$ cat config.mk
export PLATFORM = ihp-sg13g2
export DESIGN_NAME = reservation_station
export DESIGN_NICKNAME = d
export VERILOG_FILES = /design/src/rtl/reservation_station.sv
export SDC_FILE = /design/constraint.sdc
export NUM_CORES = 1
export LEC_CHECK = 0
export ABC_AREA = 1
export BUFFER_PORTS_ARGS = -buffer_cell sg13g2_buf_4
export CAP_MARGIN = 20
export CORE_ASPECT_RATIO = 1.2
export CORE_UTILIZATION = 59
export CTS_CLUSTER_DIAMETER = 60
export DETAILED_ROUTE_END_ITERATION = 10
export GPL_TIMING_DRIVEN = 0
export HOLD_SLACK_MARGIN = 0.08
export PLACE_DENSITY = 0.9
export SYNTH_ARGS = -nofsm -noshare
export SYNTH_HDL_FRONTEND = slang
export SYNTH_SLANG_ARGS = --single-unit
$ cat constraint.sdc
create_clock -name CLOCK_50 -period 8.38 [get_ports CLOCK_50]
set_clock_uncertainty 0.1 [all_clocks]
set_input_delay 1.257 -clock CLOCK_50 [delete_from_list [all_inputs] [get_ports CLOCK_50]]
set_output_delay 1.257 -clock CLOCK_50 [all_outputs]
set_load 0.05 [all_outputs]
$ cat src/rtl/reservation_station.sv
// reservation_station
//   Holds up to ENTRIES issued operations while their operands are still
//   being produced. Waiting operands snoop the common data bus (CDB) and
//   capture the result whose tag they are waiting on. The lowest-index slot
//   with both operands present is offered to the functional unit.
//
// Ports
//   CLOCK_50, RESET      : clock (rising edge) and async active-high reset
//   issue_*              : issue request (valid/ready handshake); tag 0 means
//                          the accompanying value is already valid
//   cdb_valid/tag/data   : result broadcast, tag is never 0 when valid
//   disp_*               : dispatch offer (valid/ready handshake), values and
//                          slot index of the offered entry, zero when idle
//   occupancy            : registered count of busy slots
module reservation_station #(
  parameter int ENTRIES = 4,
  parameter int TAG_W   = 2,
  parameter int DATA_W  = 32
) (
  input  logic                      CLOCK_50,
  input  logic                      RESET,
  input  logic                      issue_valid,
  output logic                      issue_ready,
  input  logic [TAG_W-1:0]          issue_tag1,
  input  logic [DATA_W-1:0]         issue_val1,
  input  logic [TAG_W-1:0]          issue_tag2,
  input  logic [DATA_W-1:0]         issue_val2,
  input  logic                      cdb_valid,
  input  logic [TAG_W-1:0]          cdb_tag,
  input  logic [DATA_W-1:0]         cdb_data,
  output logic                      disp_valid,
  input  logic                      disp_ready,
  output logic [DATA_W-1:0]         disp_value1,
  output logic [DATA_W-1:0]         disp_value2,
  output logic [$clog2(ENTRIES)-1:0] disp_slot,
  output logic [$clog2(ENTRIES):0]   occupancy
);

  localparam int SLOT_W = $clog2(ENTRIES);
  localparam int CNT_W  = SLOT_W + 1;

  logic [ENTRIES-1:0] busy;
  logic [TAG_W-1:0]   tag1 [ENTRIES];
  logic [TAG_W-1:0]   tag2 [ENTRIES];
  logic [DATA_W-1:0]  val1 [ENTRIES];
  logic [DATA_W-1:0]  val2 [ENTRIES];

  logic [ENTRIES-1:0] slot_rdy;
  logic               free_found;
  logic [SLOT_W-1:0]  free_idx;
  logic [SLOT_W-1:0]  rdy_idx;
  logic               accept;
  logic               dispatch;

  logic               byp1, byp2;
  logic [TAG_W-1:0]   in_tag1, in_tag2;
  logic [DATA_W-1:0]  in_val1, in_val2;

  // Descending scan so the lowest matching index is the one left standing.
  always_comb begin
    free_found = 1'b0;
    free_idx   = '0;
    rdy_idx    = '0;
    slot_rdy   = '0;
    for (int i = ENTRIES - 1; i >= 0; i--) begin
      slot_rdy[i] = busy[i] && (tag1[i] == '0) && (tag2[i] == '0);
      if (!busy[i]) begin
        free_found = 1'b1;
        free_idx   = SLOT_W'(i);
      end
      if (slot_rdy[i]) begin
        rdy_idx = SLOT_W'(i);
      end
    end
  end

  // Free-slot status comes from registered busy bits only, so a dispatch in
  // this cycle cannot make room for an issue in the same cycle.
  assign issue_ready = free_found;
  assign disp_valid  = |slot_rdy;
  assign accept      = issue_valid && issue_ready;
  assign dispatch    = disp_valid && disp_ready;

  assign disp_value1 = disp_valid ? val1[rdy_idx] : '0;
  assign disp_value2 = disp_valid ? val2[rdy_idx] : '0;
  assign disp_slot   = disp_valid ? rdy_idx : '0;

  // Issue/CDB bypass: an operand whose producer broadcasts this very cycle
  // is written as already present. Tag 0 never matches.
  always_comb begin
    byp1    = cdb_valid && (issue_tag1 != '0) && (issue_tag1 == cdb_tag);
    byp2    = cdb_valid && (issue_tag2 != '0) && (issue_tag2 == cdb_tag);
    in_tag1 = byp1 ? '0 : issue_tag1;
    in_tag2 = byp2 ? '0 : issue_tag2;
    in_val1 = byp1 ? cdb_data : issue_val1;
    in_val2 = byp2 ? cdb_data : issue_val2;
  end

  // The dispatched slot is ready (tags 0, no CDB match) and the issued slot
  // was free, so dispatch, issue and capture never touch the same fields.
  always_ff @(posedge CLOCK_50 or posedge RESET) begin
    if (RESET) begin
      busy      <= '0;
      occupancy <= '0;
      for (int i = 0; i < ENTRIES; i++) begin
        tag1[i] <= '0;
        tag2[i] <= '0;
        val1[i] <= '0;
        val2[i] <= '0;
      end
    end else begin
      occupancy <= occupancy + CNT_W'(accept) - CNT_W'(dispatch);
      for (int i = 0; i < ENTRIES; i++) begin
        if (dispatch && (rdy_idx == SLOT_W'(i))) begin
          busy[i] <= 1'b0;
          tag1[i] <= '0;
          tag2[i] <= '0;
        end else if (accept && (free_idx == SLOT_W'(i))) begin
          busy[i] <= 1'b1;
          tag1[i] <= in_tag1;
          tag2[i] <= in_tag2;
          val1[i] <= in_val1;
          val2[i] <= in_val2;
        end else if (busy[i] && cdb_valid) begin
          if ((tag1[i] != '0) && (tag1[i] == cdb_tag)) begin
            tag1[i] <= '0;
            val1[i] <= cdb_data;
          end
          if ((tag2[i] != '0) && (tag2[i] == cdb_tag)) begin
            tag2[i] <= '0;
            val2[i] <= cdb_data;
          end
        end
      end
    end
  end

endmodule

* Yosys cells after proc, flatten, opt, wreduce, memory -nomap -nowiden
Index checks and enable logic that the tools add are counted.
** Storage, ports and cells
- Word-level logic and storage cells :: 233
- Register bits after elaboration :: 279
** Cells by class
- Equal/unequal tests :: 16
- Reductions and logical operators :: 99
- Magnitude comparators :: 1
- $add $sub $neg :: 2
- Muxes and demuxes :: 89
- Bitwise operators :: 5
** Operator list (number)
- $mux 32 :: 32
- $bmux 32 s2 :: 2
- $mux 2 :: 43
- $reduce_bool 2->1 :: 26
- $reduce_bool 3->1 :: 12
- $logic_and 1x1->1 :: 34
- $reduce_and 3->1 :: 8
- $eq 2x2->1 :: 10
- $logic_not 2->1 :: 10
- $reduce_and 2->1 :: 8
- $mux 1 :: 12
- $eq 2x2->1 const B :: 4
- $eq 2x1->1 const B :: 2
- $not 1->1 :: 4
- $reduce_or 4->1 :: 1
- $add 3x1->3 :: 1
- $ge 3x3->1 const B :: 1
- $not 2->3 :: 1
- $sub 3x1->3 :: 1

* Longest topological paths before layout
Gate-level depths: netlist of the first run.
- Depth in word-level cells :: 12
- Depth in mapped cells :: 13
- Depth with buffers taken out :: 12

* Worst setup path after synthesis of the first run
No wires, ideal clock.
- Path kind :: register to output
- From :: register tag2[0] (netlist name)
- To :: output disp_value1[13]
- Cell stages (with the launch flop) :: 10
- Arrival time :: 1.298 ns
- Required time :: 7.023 ns
- Setup slack :: 5.725 ns
- Path through :: dfrbpq_1 nor2_1 nor2b_2 nor2b_1 and2_1 buf_2 buf_8 buf_2 a221oi_1 a21oi_1
** Between the ends
- Longest elaborated chain between the ends :: 11
- Elaborated cells between the ends (all ways) :: 12
** Ends and longest elaborated chain
- from (decl) :: line 44 : logic [TAG_W-1:0] tag2 [ENTRIES];
- from (signal, indexed assignment) :: line 121 : tag2[i] <= in_tag2;
- $logic_not 2->1 (*) :: line 66 : slot_rdy[i] = busy[i] && (tag1[i] == '0) && (tag2[i] == '0);
- $logic_and 1x1->1 (*) :: line 66
- $mux 2 (4 in a row) :: line 71 : if (slot_rdy[i]) begin
- $not 2->3 (not written as such) :: line 84 : assign disp_value1 = disp_valid ? val1[rdy_idx] : '0;
- $bmux 32 s2 :: line 84
- $mux 32 (not written as such) (2 in a row) :: line 84
- $mux 32 (*) :: line 84
- to (decl) :: line 33 : output logic [DATA_W-1:0] disp_value1,
Every way passes the cells marked *; elsewhere a longest branch is shown, timed or not. The select of a mux whose other input is x is not followed.

* Final worst setup path of the first run
- From :: register tag2[7] (netlist name)
- To :: output disp_value2[10]
** Between the ends
- Longest elaborated chain between the ends :: 8
- Elaborated cells between the ends (all ways) :: 9
** Ends and longest elaborated chain
- $logic_not 2->1 (*) :: line 66
- $logic_and 1x1->1 (*) :: line 66
- $mux 2 :: line 71
- $not 2->3 (not written as such) :: line 85 : assign disp_value2 = disp_valid ? val2[rdy_idx] : '0;
- $bmux 32 s2 :: line 85
- $mux 32 (not written as such) (2 in a row) :: line 85
- $mux 32 (*) :: line 85
- to (decl) :: line 34 : output logic [DATA_W-1:0] disp_value2,
Marks and branches as above.

==> results of run 1 <==
-- Yosys cell counts, types with 2 or more instances --
cell type	count
nor2_2	5
dfrbpq_1	279
a221oi_1	64
inv_4	2
inv_1	86
nor2b_1	73
xor2_1	11
nand2_2	5
a21oi_1	148
buf_8	23
nor4_2	3
nor4_1	5
nor2_1	195
buf_1	68
inv_2	4
nand2_1	204
a22oi_1	198
nand2b_1	9
xnor2_1	4
o21ai_1	217
nand3_1	113
buf_2	46
buf_4	20
nor3_1	4
nor2b_2	3
-- power breakdown --
part | switching (uW) | internal (uW)
sequential | 235 | 2660
clock | 423 | 788
combinational | 2620 | 1280
-- sequential cells by signal (all words and copies together) (netlist names) --
register   count
val1         128
val2         128
tag1           8
tag2           8
busy           4
occupancy      3
-- layer usage --
metal | routed length, um | vias to the layer above
Metal5 | 2680 | -
Metal2 | 36400 | 8267
Metal3 | 41300 | 2473
Metal1 | - | 7416
Metal4 | 22500 | 287
-- path summary, 6_finish.rpt --
| path | from | endpoint | slack (ps) |
|---|---|---|---|
| worst min register to register | val1[24]$_DFFE_PP0P_ | val1[24]$_DFFE_PP0P_ | 200 |
| worst min-delay path | val1[24]$_DFFE_PP0P_ | val1[24]$_DFFE_PP0P_ | 200 |
| worst max-delay path | tag2[7]$_DFFE_PP0P_ | disp_value2[10] | 4510 |
| min in group asynchronous | RESET | val2[86]$_DFFE_PP0P_ | 1480 |
| max in group asynchronous | RESET | val1[6]$_DFFE_PP0P_ | 5840 |
| worst max register to register | busy[0]$_DFFE_PP0P_ | val2[55]$_DFFE_PP0P_ | 6120 |
-- logic make-up (layout without fill, tap and decap cells) --
| group | Yosys count | in the layout | share of synthesized area |
|---|---|---|---|
| AOI/OAI and AO/OA | 628 | 628 | 0.232 |
| and+or+nand+nor | 622 | 622 | 0.181 |
| DFF | 279 | 279 | 0.496 |
| xor gates and xnor gates | 15 | 15 | 0.00790 |
| buffers and inverters | 249 | 671 | 0.0821 |
-- worst max-delay path, cell delays in order, from the launching register on --
cell and delay (ps):
dfrbpq_1 210, nor2_2 60, nand2_1 70, nor2_2 80, inv_1 70, nand2_1 70
buf_8 110, inv_4 50, a21oi_1 140, nand2_2 90, inv_4 50, buf_1 290
buf_8 170, buf_1 230, nand2_1 100, a21oi_1 210, buf_4 200
-- through the flow --
stage          std cells  total power (uW)  instance area (sq um)  utilization  worst slack (ps)
2_1_floorplan       1793              5050                  27600            -              2110
3_3_place_gp        1970              6370                  30100        0.653               387
3_5_place_dp        2162              6610                  31500        0.683              4880
4_1_cts             2215              7840                  33600        0.729              4550
5_1_grt             2215              8180                  33600        0.729              4360
6_report            2215              8010                  33600        0.729              4510
-- final cells by class --
| class | count | area [sq um] | area share |
|---|---|---|---|
| inverters | 92 | 519 | 0.0154 |
| clock buffers | 50 | 2070 | 0.0616 |
| repair buffers | 369 | 3960 | 0.118 |
| plain buffers | 157 | 1740 | 0.0519 |
| flip-flops and latches | 279 | 13700 | 0.407 |
| clock inverters | 3 | 18.1 | 0.000540 |
| multi-input cells | 1265 | 11600 | 0.346 |
==> impl_metrics.csv, run 1 <==
group,metric,value,unit
outcome,status,"finished clean",
critical_path,crit_type,"reg2out",
placement,place_congestion,0.570,
cts,hold_buffers,0,
pwr,leakage,1.07,uW
timing,fin_crit_sh,0.461,
cts,path_clk_slew,30,ps
global_routing,grt_util_metal2,0.463,
floorplanning,die_width,232,um
timing,drv_fanout,0,
cts,cts_tree,"done",
pwr,peakVddDrop,4.25,mV
cts,cts-htree-levels,3,
critical_path,end_kind,"output pin",
global_routing,grt_pass1_wl,144,mm
pwr,p_per_area,238,nW/um^2
global_routing,grt_max_degree,9,
timing,maxSlewViolCount,0,
global_routing,grt_remaining_overflow,0,
yosys,synthCells,1793,
floorplanning,start_util,0.598,
global_routing,grtUsagemetal3,0.304,
final_layout,final_common_cell,"dfrbpq_1",
final_layout,antenna_cells,0,
cts,clock_latency,310,ps
floorplanning,rows,62,
yosys,ys_seq_area_frac,0.496,
detailed_routing,drt_iter0_markers,2794,
yosys,yosysUniqueCellTypes,29,
detailed_routing,wl_per_cell,46.5,um
worst_hold_path,whs_path_depth,2,
global_routing,grtUsagemetal4,0.0943,
placement,hpwl,78.3,mm
floorplanning,ioPinCount,178,
cts,cts_setup_buffers,0,
final_layout,n_fill_cell,1920,
yosys,syn_avg_cell_area,15.4,sq um
timing,rsz0062_at_grt,"no",
final_layout,nNetsFinal,2316,
floorplanning,fp.coreArea,46100,sq um
cts,cts_buffers,45,
critical_path,cp-start-kind,"flop",
global_routing,antenna_found_initial,0,
run,cap_violations,0,
timing,hold_viol_final,0,
yosys,synth-main-ff-cell,"dfrbpq_1",
cts,cts.sinks,279,
yosys,netlist.top_cell.by_area,"dfrbpq_1",
global_routing,grt_pass1_vias,16900,
final_layout,drive_gt1_frac,0.153,
critical_path,crit_fanout,8,
cts,post_cts_resized,0,
timing,setup_tns,0,ps
floorplanning,nWellTaps,0,
detailed_routing,vias,18400,
timing,min_period,3870,ps
yosys,synth_nets,1900,
global_routing,grtUsageTotal,0.211,
final_layout,mostFrequentLayoutCells,"dfrbpq_1, buf_1, o21ai_1, nand2_1, a22oi_1",
yosys,ys_top_cells_by_area,"dfrbpq_1, a22oi_1, o21ai_1",
timing,fin_hold_ws,200,ps
timing,fmax,259,MHz
yosys,netlist.area_leader.share,0.496,
detailed_routing,ant_nets,0,
yosys,syn_area,27600,sq um
cts,cts.path.max_buffers,3,
global_routing,busiest_layer,"Metal2",
floorplanning,die_area,63100,sq um
detailed_routing,routed_wl,103,mm
critical_path,required,7020,ps
yosys,synth_warnings,1,
critical_path,worstPathArrival,2510,ps
detailed_routing,vias_per_cell,8.33,
final_layout,area_growth,22.0,%
yosys,yosys_register_bits,279,
worst_hold_path,hold_class,"reg2reg",
critical_path,reg2reg_depth,13,
cts,cts_root_buffer,"buf_8",
timing,worst_slew_pin_slew,489,ps
timing,setup_viol,0,
detailed_routing,drtPass1Iterations,6,
floorplanning,die_h,272,um
timing,slew-limit-headroom,0.805,
placement,portBuffers,177,
detailed_routing,drc_errors,0,
Power figures use the tool's default switching activity.
==> run 2, diff against run 1 <==
--- a/config.mk
+++ b/config.mk
@@ -9,12 +9,12 @@
 export BUFFER_PORTS_ARGS = -buffer_cell sg13g2_buf_4
 export CAP_MARGIN = 20
 export CORE_ASPECT_RATIO = 1.2
-export CORE_UTILIZATION = 59
+export CORE_UTILIZATION = 53
 export CTS_CLUSTER_DIAMETER = 60
 export DETAILED_ROUTE_END_ITERATION = 10
 export GPL_TIMING_DRIVEN = 0
 export HOLD_SLACK_MARGIN = 0.08
-export PLACE_DENSITY = 0.9
+export PLACE_DENSITY = 0.86
 export SYNTH_ARGS = -nofsm -noshare
 export SYNTH_HDL_FRONTEND = slang
 export SYNTH_SLANG_ARGS = --single-unit
==> constraint.sdc (replaced) <==
create_clock -name CLOCK_50 -period 3.18 [get_ports CLOCK_50]
set_clock_uncertainty 0.1 [all_clocks]
set_input_delay 0.477 -clock CLOCK_50 [delete_from_list [all_inputs] [get_ports CLOCK_50]]
set_output_delay 0.477 -clock CLOCK_50 [all_outputs]
set_load 0.05 [all_outputs]
==> impl_metrics.csv, run 2 (synthesis results as in run 1) <==
group,metric,value,unit
cts,cts.sinks,279,
floorplanning,rows,65,
floorplanning,ioPinCount,178,
floorplanning,die_h,285,um
cts,cts.path.max_buffers,3,
final_layout,antenna_cells,0,
critical_path,reg2reg_depth,13,
critical_path,crit_type,"reg2out",
cts,cts_tree,"done",
timing,hold_viol_final,0,
final_layout,mostFrequentLayoutCells,"dfrbpq_1, buf_1, o21ai_1, nand2_1, a22oi_1",
placement,dpl.cell_count,2162,
critical_path,crit_fanout,8,
floorplanning,die_area,69300,sq um
detailed_routing,drt_iter0_markers,2360,
timing,maxSlewViolCount,0,
critical_path,worstPathArrival,2460,ps
timing,fin_hold_ws,195,ps
final_layout,final_common_cell,"dfrbpq_1",
cts,cts_buffers,46,
worst_hold_path,hold_class,"reg2reg",
floorplanning,nWellTaps,0,
final_layout,drive_gt1_frac,0.156,
pwr,leakage,1.35,uW
floorplanning,die_width,243,um
global_routing,antenna_found_initial,0,
timing,fin_crit_sh,0.956,
critical_path,cp_slowest_cell,"buf_1",
timing,drv_fanout,0,
global_routing,grt_max_degree,9,
pwr,peakVddDrop,17.5,mV
cts,clock_latency,310,ps
cts,path_clk_slew,20,ps
final_layout,top_regs,"val1 x128, val2 x128",
critical_path,required,2600,ps
detailed_routing,vias,17700,
placement,place_congestion,0.566,
floorplanning,start_util,0.540,
detailed_routing,drc_errors,0,
critical_path,end_kind,"output pin",
final_layout,nNetsFinal,2317,
cts,hold_buffers,0,
run,cap_violations,0,
timing,setup_tns,0,ps
final_layout,stdcell_count,2219,
final_layout,area_growth,22.0,%
cts,cts_setup_buffers,0,
worst_hold_path,whs_path_depth,2,
timing,slew-limit-headroom,0.816,
placement,portBuffers,177,
timing,worst_slew_pin_slew,461,ps
floorplanning,fp.coreArea,51100,sq um
critical_path,critical-path-max-stage-delay,260,ps
global_routing,grt_remaining_overflow,0,
timing,fmax,329,MHz
detailed_routing,ant_nets,0,
pwr,power,21000,uW
critical_path,cp-start-kind,"flop",
critical_path,path_cells,"nor2_1, nor2b_2, nor2b_1, and2_1, buf_2, buf_8, buf_1, buf_2, buf_1, a221oi_1, a21oi_1, buf_4",
detailed_routing,routed_wl,101,mm
cts,cts_root_buffer,"buf_8",
final_layout,n_fill_cell,2412,
placement,hpwl,78.4,mm
detailed_routing,vias_per_cell,7.96,
timing,rsz0062_at_grt,"no",
critical_path,r2r_slack,900,ps
detailed_routing,drtPass1Iterations,5,
global_routing,grt_pass1_wl,141,mm
pwr,p_per_area,624,nW/um^2
global_routing,grt_pass1_vias,16500,
global_routing,grtUsageTotal,0.187,
detailed_routing,wl_per_cell,45.3,um
cts,cts-htree-levels,3,
timing,min_period,3040,ps
timing,setup_viol,0,
outcome,status,"finished clean",
==> run 2: cell types whose count changed in the layout (fill, tap and decap cells not counted) <==
| cell | delta |
|---|---|
| buf_1 | -1 |
| buf_16 | -1 |
| buf_2 | +1 |
| buf_8 | +1 |
| inv_1 | -1 |
| inv_2 | +4 |
| inv_4 | +1 |
==> run 2: repair_timing <==
item,in CTS,in global routing
endpoints found under the hold margin,0,0
setup endpoints to repair,0,6
gates resized for setup,0,1
==> run 2: area by class of cell <==
| class | instances | area (sq um) | area share |
|---|---|---|---|
| buffer | 157 | 1740 | 0.0519 |
| clock buffer | 50 | 2050 | 0.0610 |
| clock inverter | 7 | 50.8 | 0.00151 |
| inverter | 92 | 521 | 0.0155 |
| multi-input combinational | 1265 | 11600 | 0.346 |
| sequential | 279 | 13700 | 0.406 |
| timing repair buffer | 369 | 3960 | 0.118 |
==> run 2: through the flow <==
| stage | util | cell area [sq um] | setup WS, ps |
|---|---|---|---|
| finish | 0.658 | 33600 | 139 |
| global route | 0.658 | 33600 | 39.4 |
| CTS | 0.658 | 33600 | 40.2 |
| detailed placement | 0.617 | 31500 | 392 |
| global placement | 0.590 | 30100 | -956 |
| floorplan | - | 27600 | 14.5 |
==> run 2: worst paths after layout <==
check | from | end
min | val2[50]$_DFFE_PP0P_ | val2[50]$_DFFE_PP0P_
min reg2reg | val2[50]$_DFFE_PP0P_ | val2[50]$_DFFE_PP0P_
max reg2reg | busy[1]$_DFFE_PP0P_ | tag1[2]$_DFFE_PP0P_
max | tag2[0]$_DFFE_PP0P_ | disp_value2[10]
max in group asynchronous | RESET | val1[38]$_DFFE_PP0P_
min in group asynchronous | RESET | val2[79]$_DFFE_PP0P_
==> run 2: critical path: cells and delay by family, from the launching register on <==
kind	cells	cell delay, ps
flops	1	200
simple gates	4	530
compound gates	2	370
buf+inv	6	1040
==> run 2: layer usage <==
layer,wire length (um),vias to the layer above,GRT usage
Metal1,-,7432,-
Metal2,37800,8067,0.405
Metal3,42900,1925,0.288
Metal4,17500,234,0.0605
Metal5,2420,-,0.0103
==> run 2: power by group <==
part | internal [uW] | switching, uW
Combinational | 3370 | 6790
Sequential | 7010 | 603
Clock | 2060 | 1130
==> run 3, diff against run 2 <==
==> constraint.sdc (replaced) <==
create_clock -name CLOCK_50 -period 3.18 [get_ports CLOCK_50]
set_clock_uncertainty 0.1 [all_clocks]
set_input_delay 0.318 -clock CLOCK_50 [delete_from_list [all_inputs] [get_ports CLOCK_50]]
set_output_delay 0.318 -clock CLOCK_50 [all_outputs]
set_load 0.05 [all_outputs]
==> impl_metrics.csv, run 3 (synthesis results as in run 1) <==
group,metric,value,unit
cts,post_cts_resized,0,
detailed_routing,drt_iter0_markers,2238,
timing,slew-limit-headroom,0.821,
critical_path,cp_slowest_cell,"buf_1",
global_routing,grt_max_degree,9,
cts,cts-htree-levels,3,
critical_path,crit_start,"tag2[7]$_DFFE_PP0P_",
critical_path,worstPathArrival,2600,ps
floorplanning,fp.coreArea,51100,sq um
timing,fin_ws,160,ps
detailed_routing,vias_per_cell,7.98,
timing,fmax,331,MHz
critical_path,path_cells,"nor2_2, nand2_1, nor2_2, inv_1, nand2_1, buf_8, inv_4, a21oi_1, nand2_2, inv_4, buf_1, buf_8, buf_1, nand2_1, a21oi_1, buf_4",
timing,min_period,3020,ps
critical_path,reg2reg_depth,13,
critical_path,cp-start-kind,"flop",
floorplanning,start_util,0.540,
final_layout,nNetsFinal,2318,
final_layout,drive_gt1_frac,0.155,
floorplanning,die_width,243,um
placement,portBuffers,177,
critical_path,end_kind,"output pin",
detailed_routing,drc_errors,0,
cts,cts_root_buffer,"buf_8",
critical_path,cp-endpoint,"disp_value2[10]",
timing,worst_slew_pin_slew,450,ps
detailed_routing,ant_nets,0,
final_layout,top_regs,"val1 x128, val2 x128",
worst_hold_path,hold_class,"in2reg",
floorplanning,nWellTaps,0,
detailed_routing,metal3_length,42.7,mm
global_routing,antenna_found_initial,0,
timing,rsz0062_at_grt,"no",
cts,cts_buffers,46,
critical_path,crit_fanout,8,
timing,drv_fanout,0,
timing,maxSlewViolCount,0,
pwr,leakage,1.35,uW
floorplanning,die_h,285,um
timing,fin_crit_sh,0.950,
pwr,p_per_area,624,nW/um^2
timing,setup_viol,0,
global_routing,grtUsageTotal,0.187,
global_routing,grt_remaining_overflow,0,
placement,hpwl,78.4,mm
cts,cts.path.max_buffers,3,
detailed_routing,routed_wl,101,mm
final_layout,mostFrequentLayoutCells,"dfrbpq_1, buf_1, o21ai_1, nand2_1, a22oi_1",
cts,path_clk_slew,30,ps
detailed_routing,wl_metal2,37.5,mm
floorplanning,die_area,69300,sq um
placement,dpl.cell_count,2162,
final_layout,stdcell_count,2220,
cts,cts.sinks,279,
outcome,status,"finished clean",
detailed_routing,vias,17700,
detailed_routing,route.metal4.wl,17.9,mm
critical_path,r2r_end,"tag1[2]$_DFFE_PP0P_",
global_routing,grt_pass1_vias,16500,
critical_path,crit_type,"reg2out",
final_layout,area_growth,22.1,%
floorplanning,ioPinCount,178,
floorplanning,rows,65,
final_layout,final_common_cell,"dfrbpq_1",
cts,clock_latency,310,ps
global_routing,grt_pass1_wl,141,mm
critical_path,r2r_slack,910,ps
pwr,peakVddDrop,17.8,mV
critical_path,critical-path-max-stage-delay,340,ps
run,cap_violations,0,
critical_path,r2r-start,"busy[1]$_DFFE_PP0P_",
placement,pre_cts_slack,551,ps
final_layout,antenna_cells,0,
timing,hold_viol_final,0,
critical_path,required,2760,ps
critical_path,crit_path_frequent_cell,"nand2_1",
placement,place_congestion,0.566,
detailed_routing,drtPass1Iterations,5,
detailed_routing,wl_per_cell,45.4,um
cts,cts_tree,"done",
## run 3: cell types whose count changed in the layout (fill, tap and decap cells not counted), sizes merged
cell / change
dlygate4sd3: +1
## run 3: power by group
| part | switching (uW) | internal [uW] |
|---|---|---|
| logic | 6790 | 3380 |
| clock network | 1120 | 2060 |
| registers | 603 | 7010 |
## run 3: area by class of cell
class / count / area [sq um]
repair buffers: 370 / 3980
clock buffers: 50 / 2050
inverters: 92 / 521
flip-flops and latches: 279 / 13700
multi-input cells: 1265 / 11600
fillers: 2411 / 17400
plain buffers: 157 / 1740
clock inverters: 7 / 50.8
## run 3: worst max-delay path, delay by kind of cell (launching register included)
family	cells	cell delay (ps)
flip-flops	1	210
AO/OA/AOI/OAI	2	350
buffers and inverters	8	1260
AND/OR/NAND/NOR	6	450
## run 3: how the worst min path moves through the flow
stage	start	to	cells past startpoint
after CTS	cdb_data[31]	val2[63]$_DFFE_PP0P_	3
after global placement	val2[34]$_DFFE_PP0P_	val2[34]$_DFFE_PP0P_	2
after global routing	cdb_data[31]	val2[63]$_DFFE_PP0P_	3
final	cdb_data[31]	val2[63]$_DFFE_PP0P_	3
after detailed placement	val1[51]$_DFFE_PP0P_	val1[51]$_DFFE_PP0P_	2
after floorplan	val1[51]$_DFFE_PP0P_	val1[51]$_DFFE_PP0P_	2
## run 3: per-stage QoR
step                hold slack [ps]  area [sq um]   util  total power, uW  TNS, ps
CTS                            86.1         33600  0.659            20600        0
finish                          104         33600  0.659            21000        0
global route                   86.9         33600  0.659            21500        0
global placement                178         30100  0.590            16800  -200720
floorplan                       165         27600      -            13300        0
detailed placement              183         31500  0.617            17400        0
## run 3: repair_timing
action,4_1_cts,5_1_grt
endpoints found under the hold margin,1,0
hold buffers,1,0
setup buffers,0,0
## run 3: layer usage
layer | vias to the layer above | part of all wire | global-route usage
Metal5 | - | 0.026 | 0.0103
Metal2 | 8109 | 0.37 | 0.405
Metal3 | 1965 | 0.42 | 0.288
Metal4 | 218 | 0.18 | 0.0605
Metal1 | 7429 | - | -
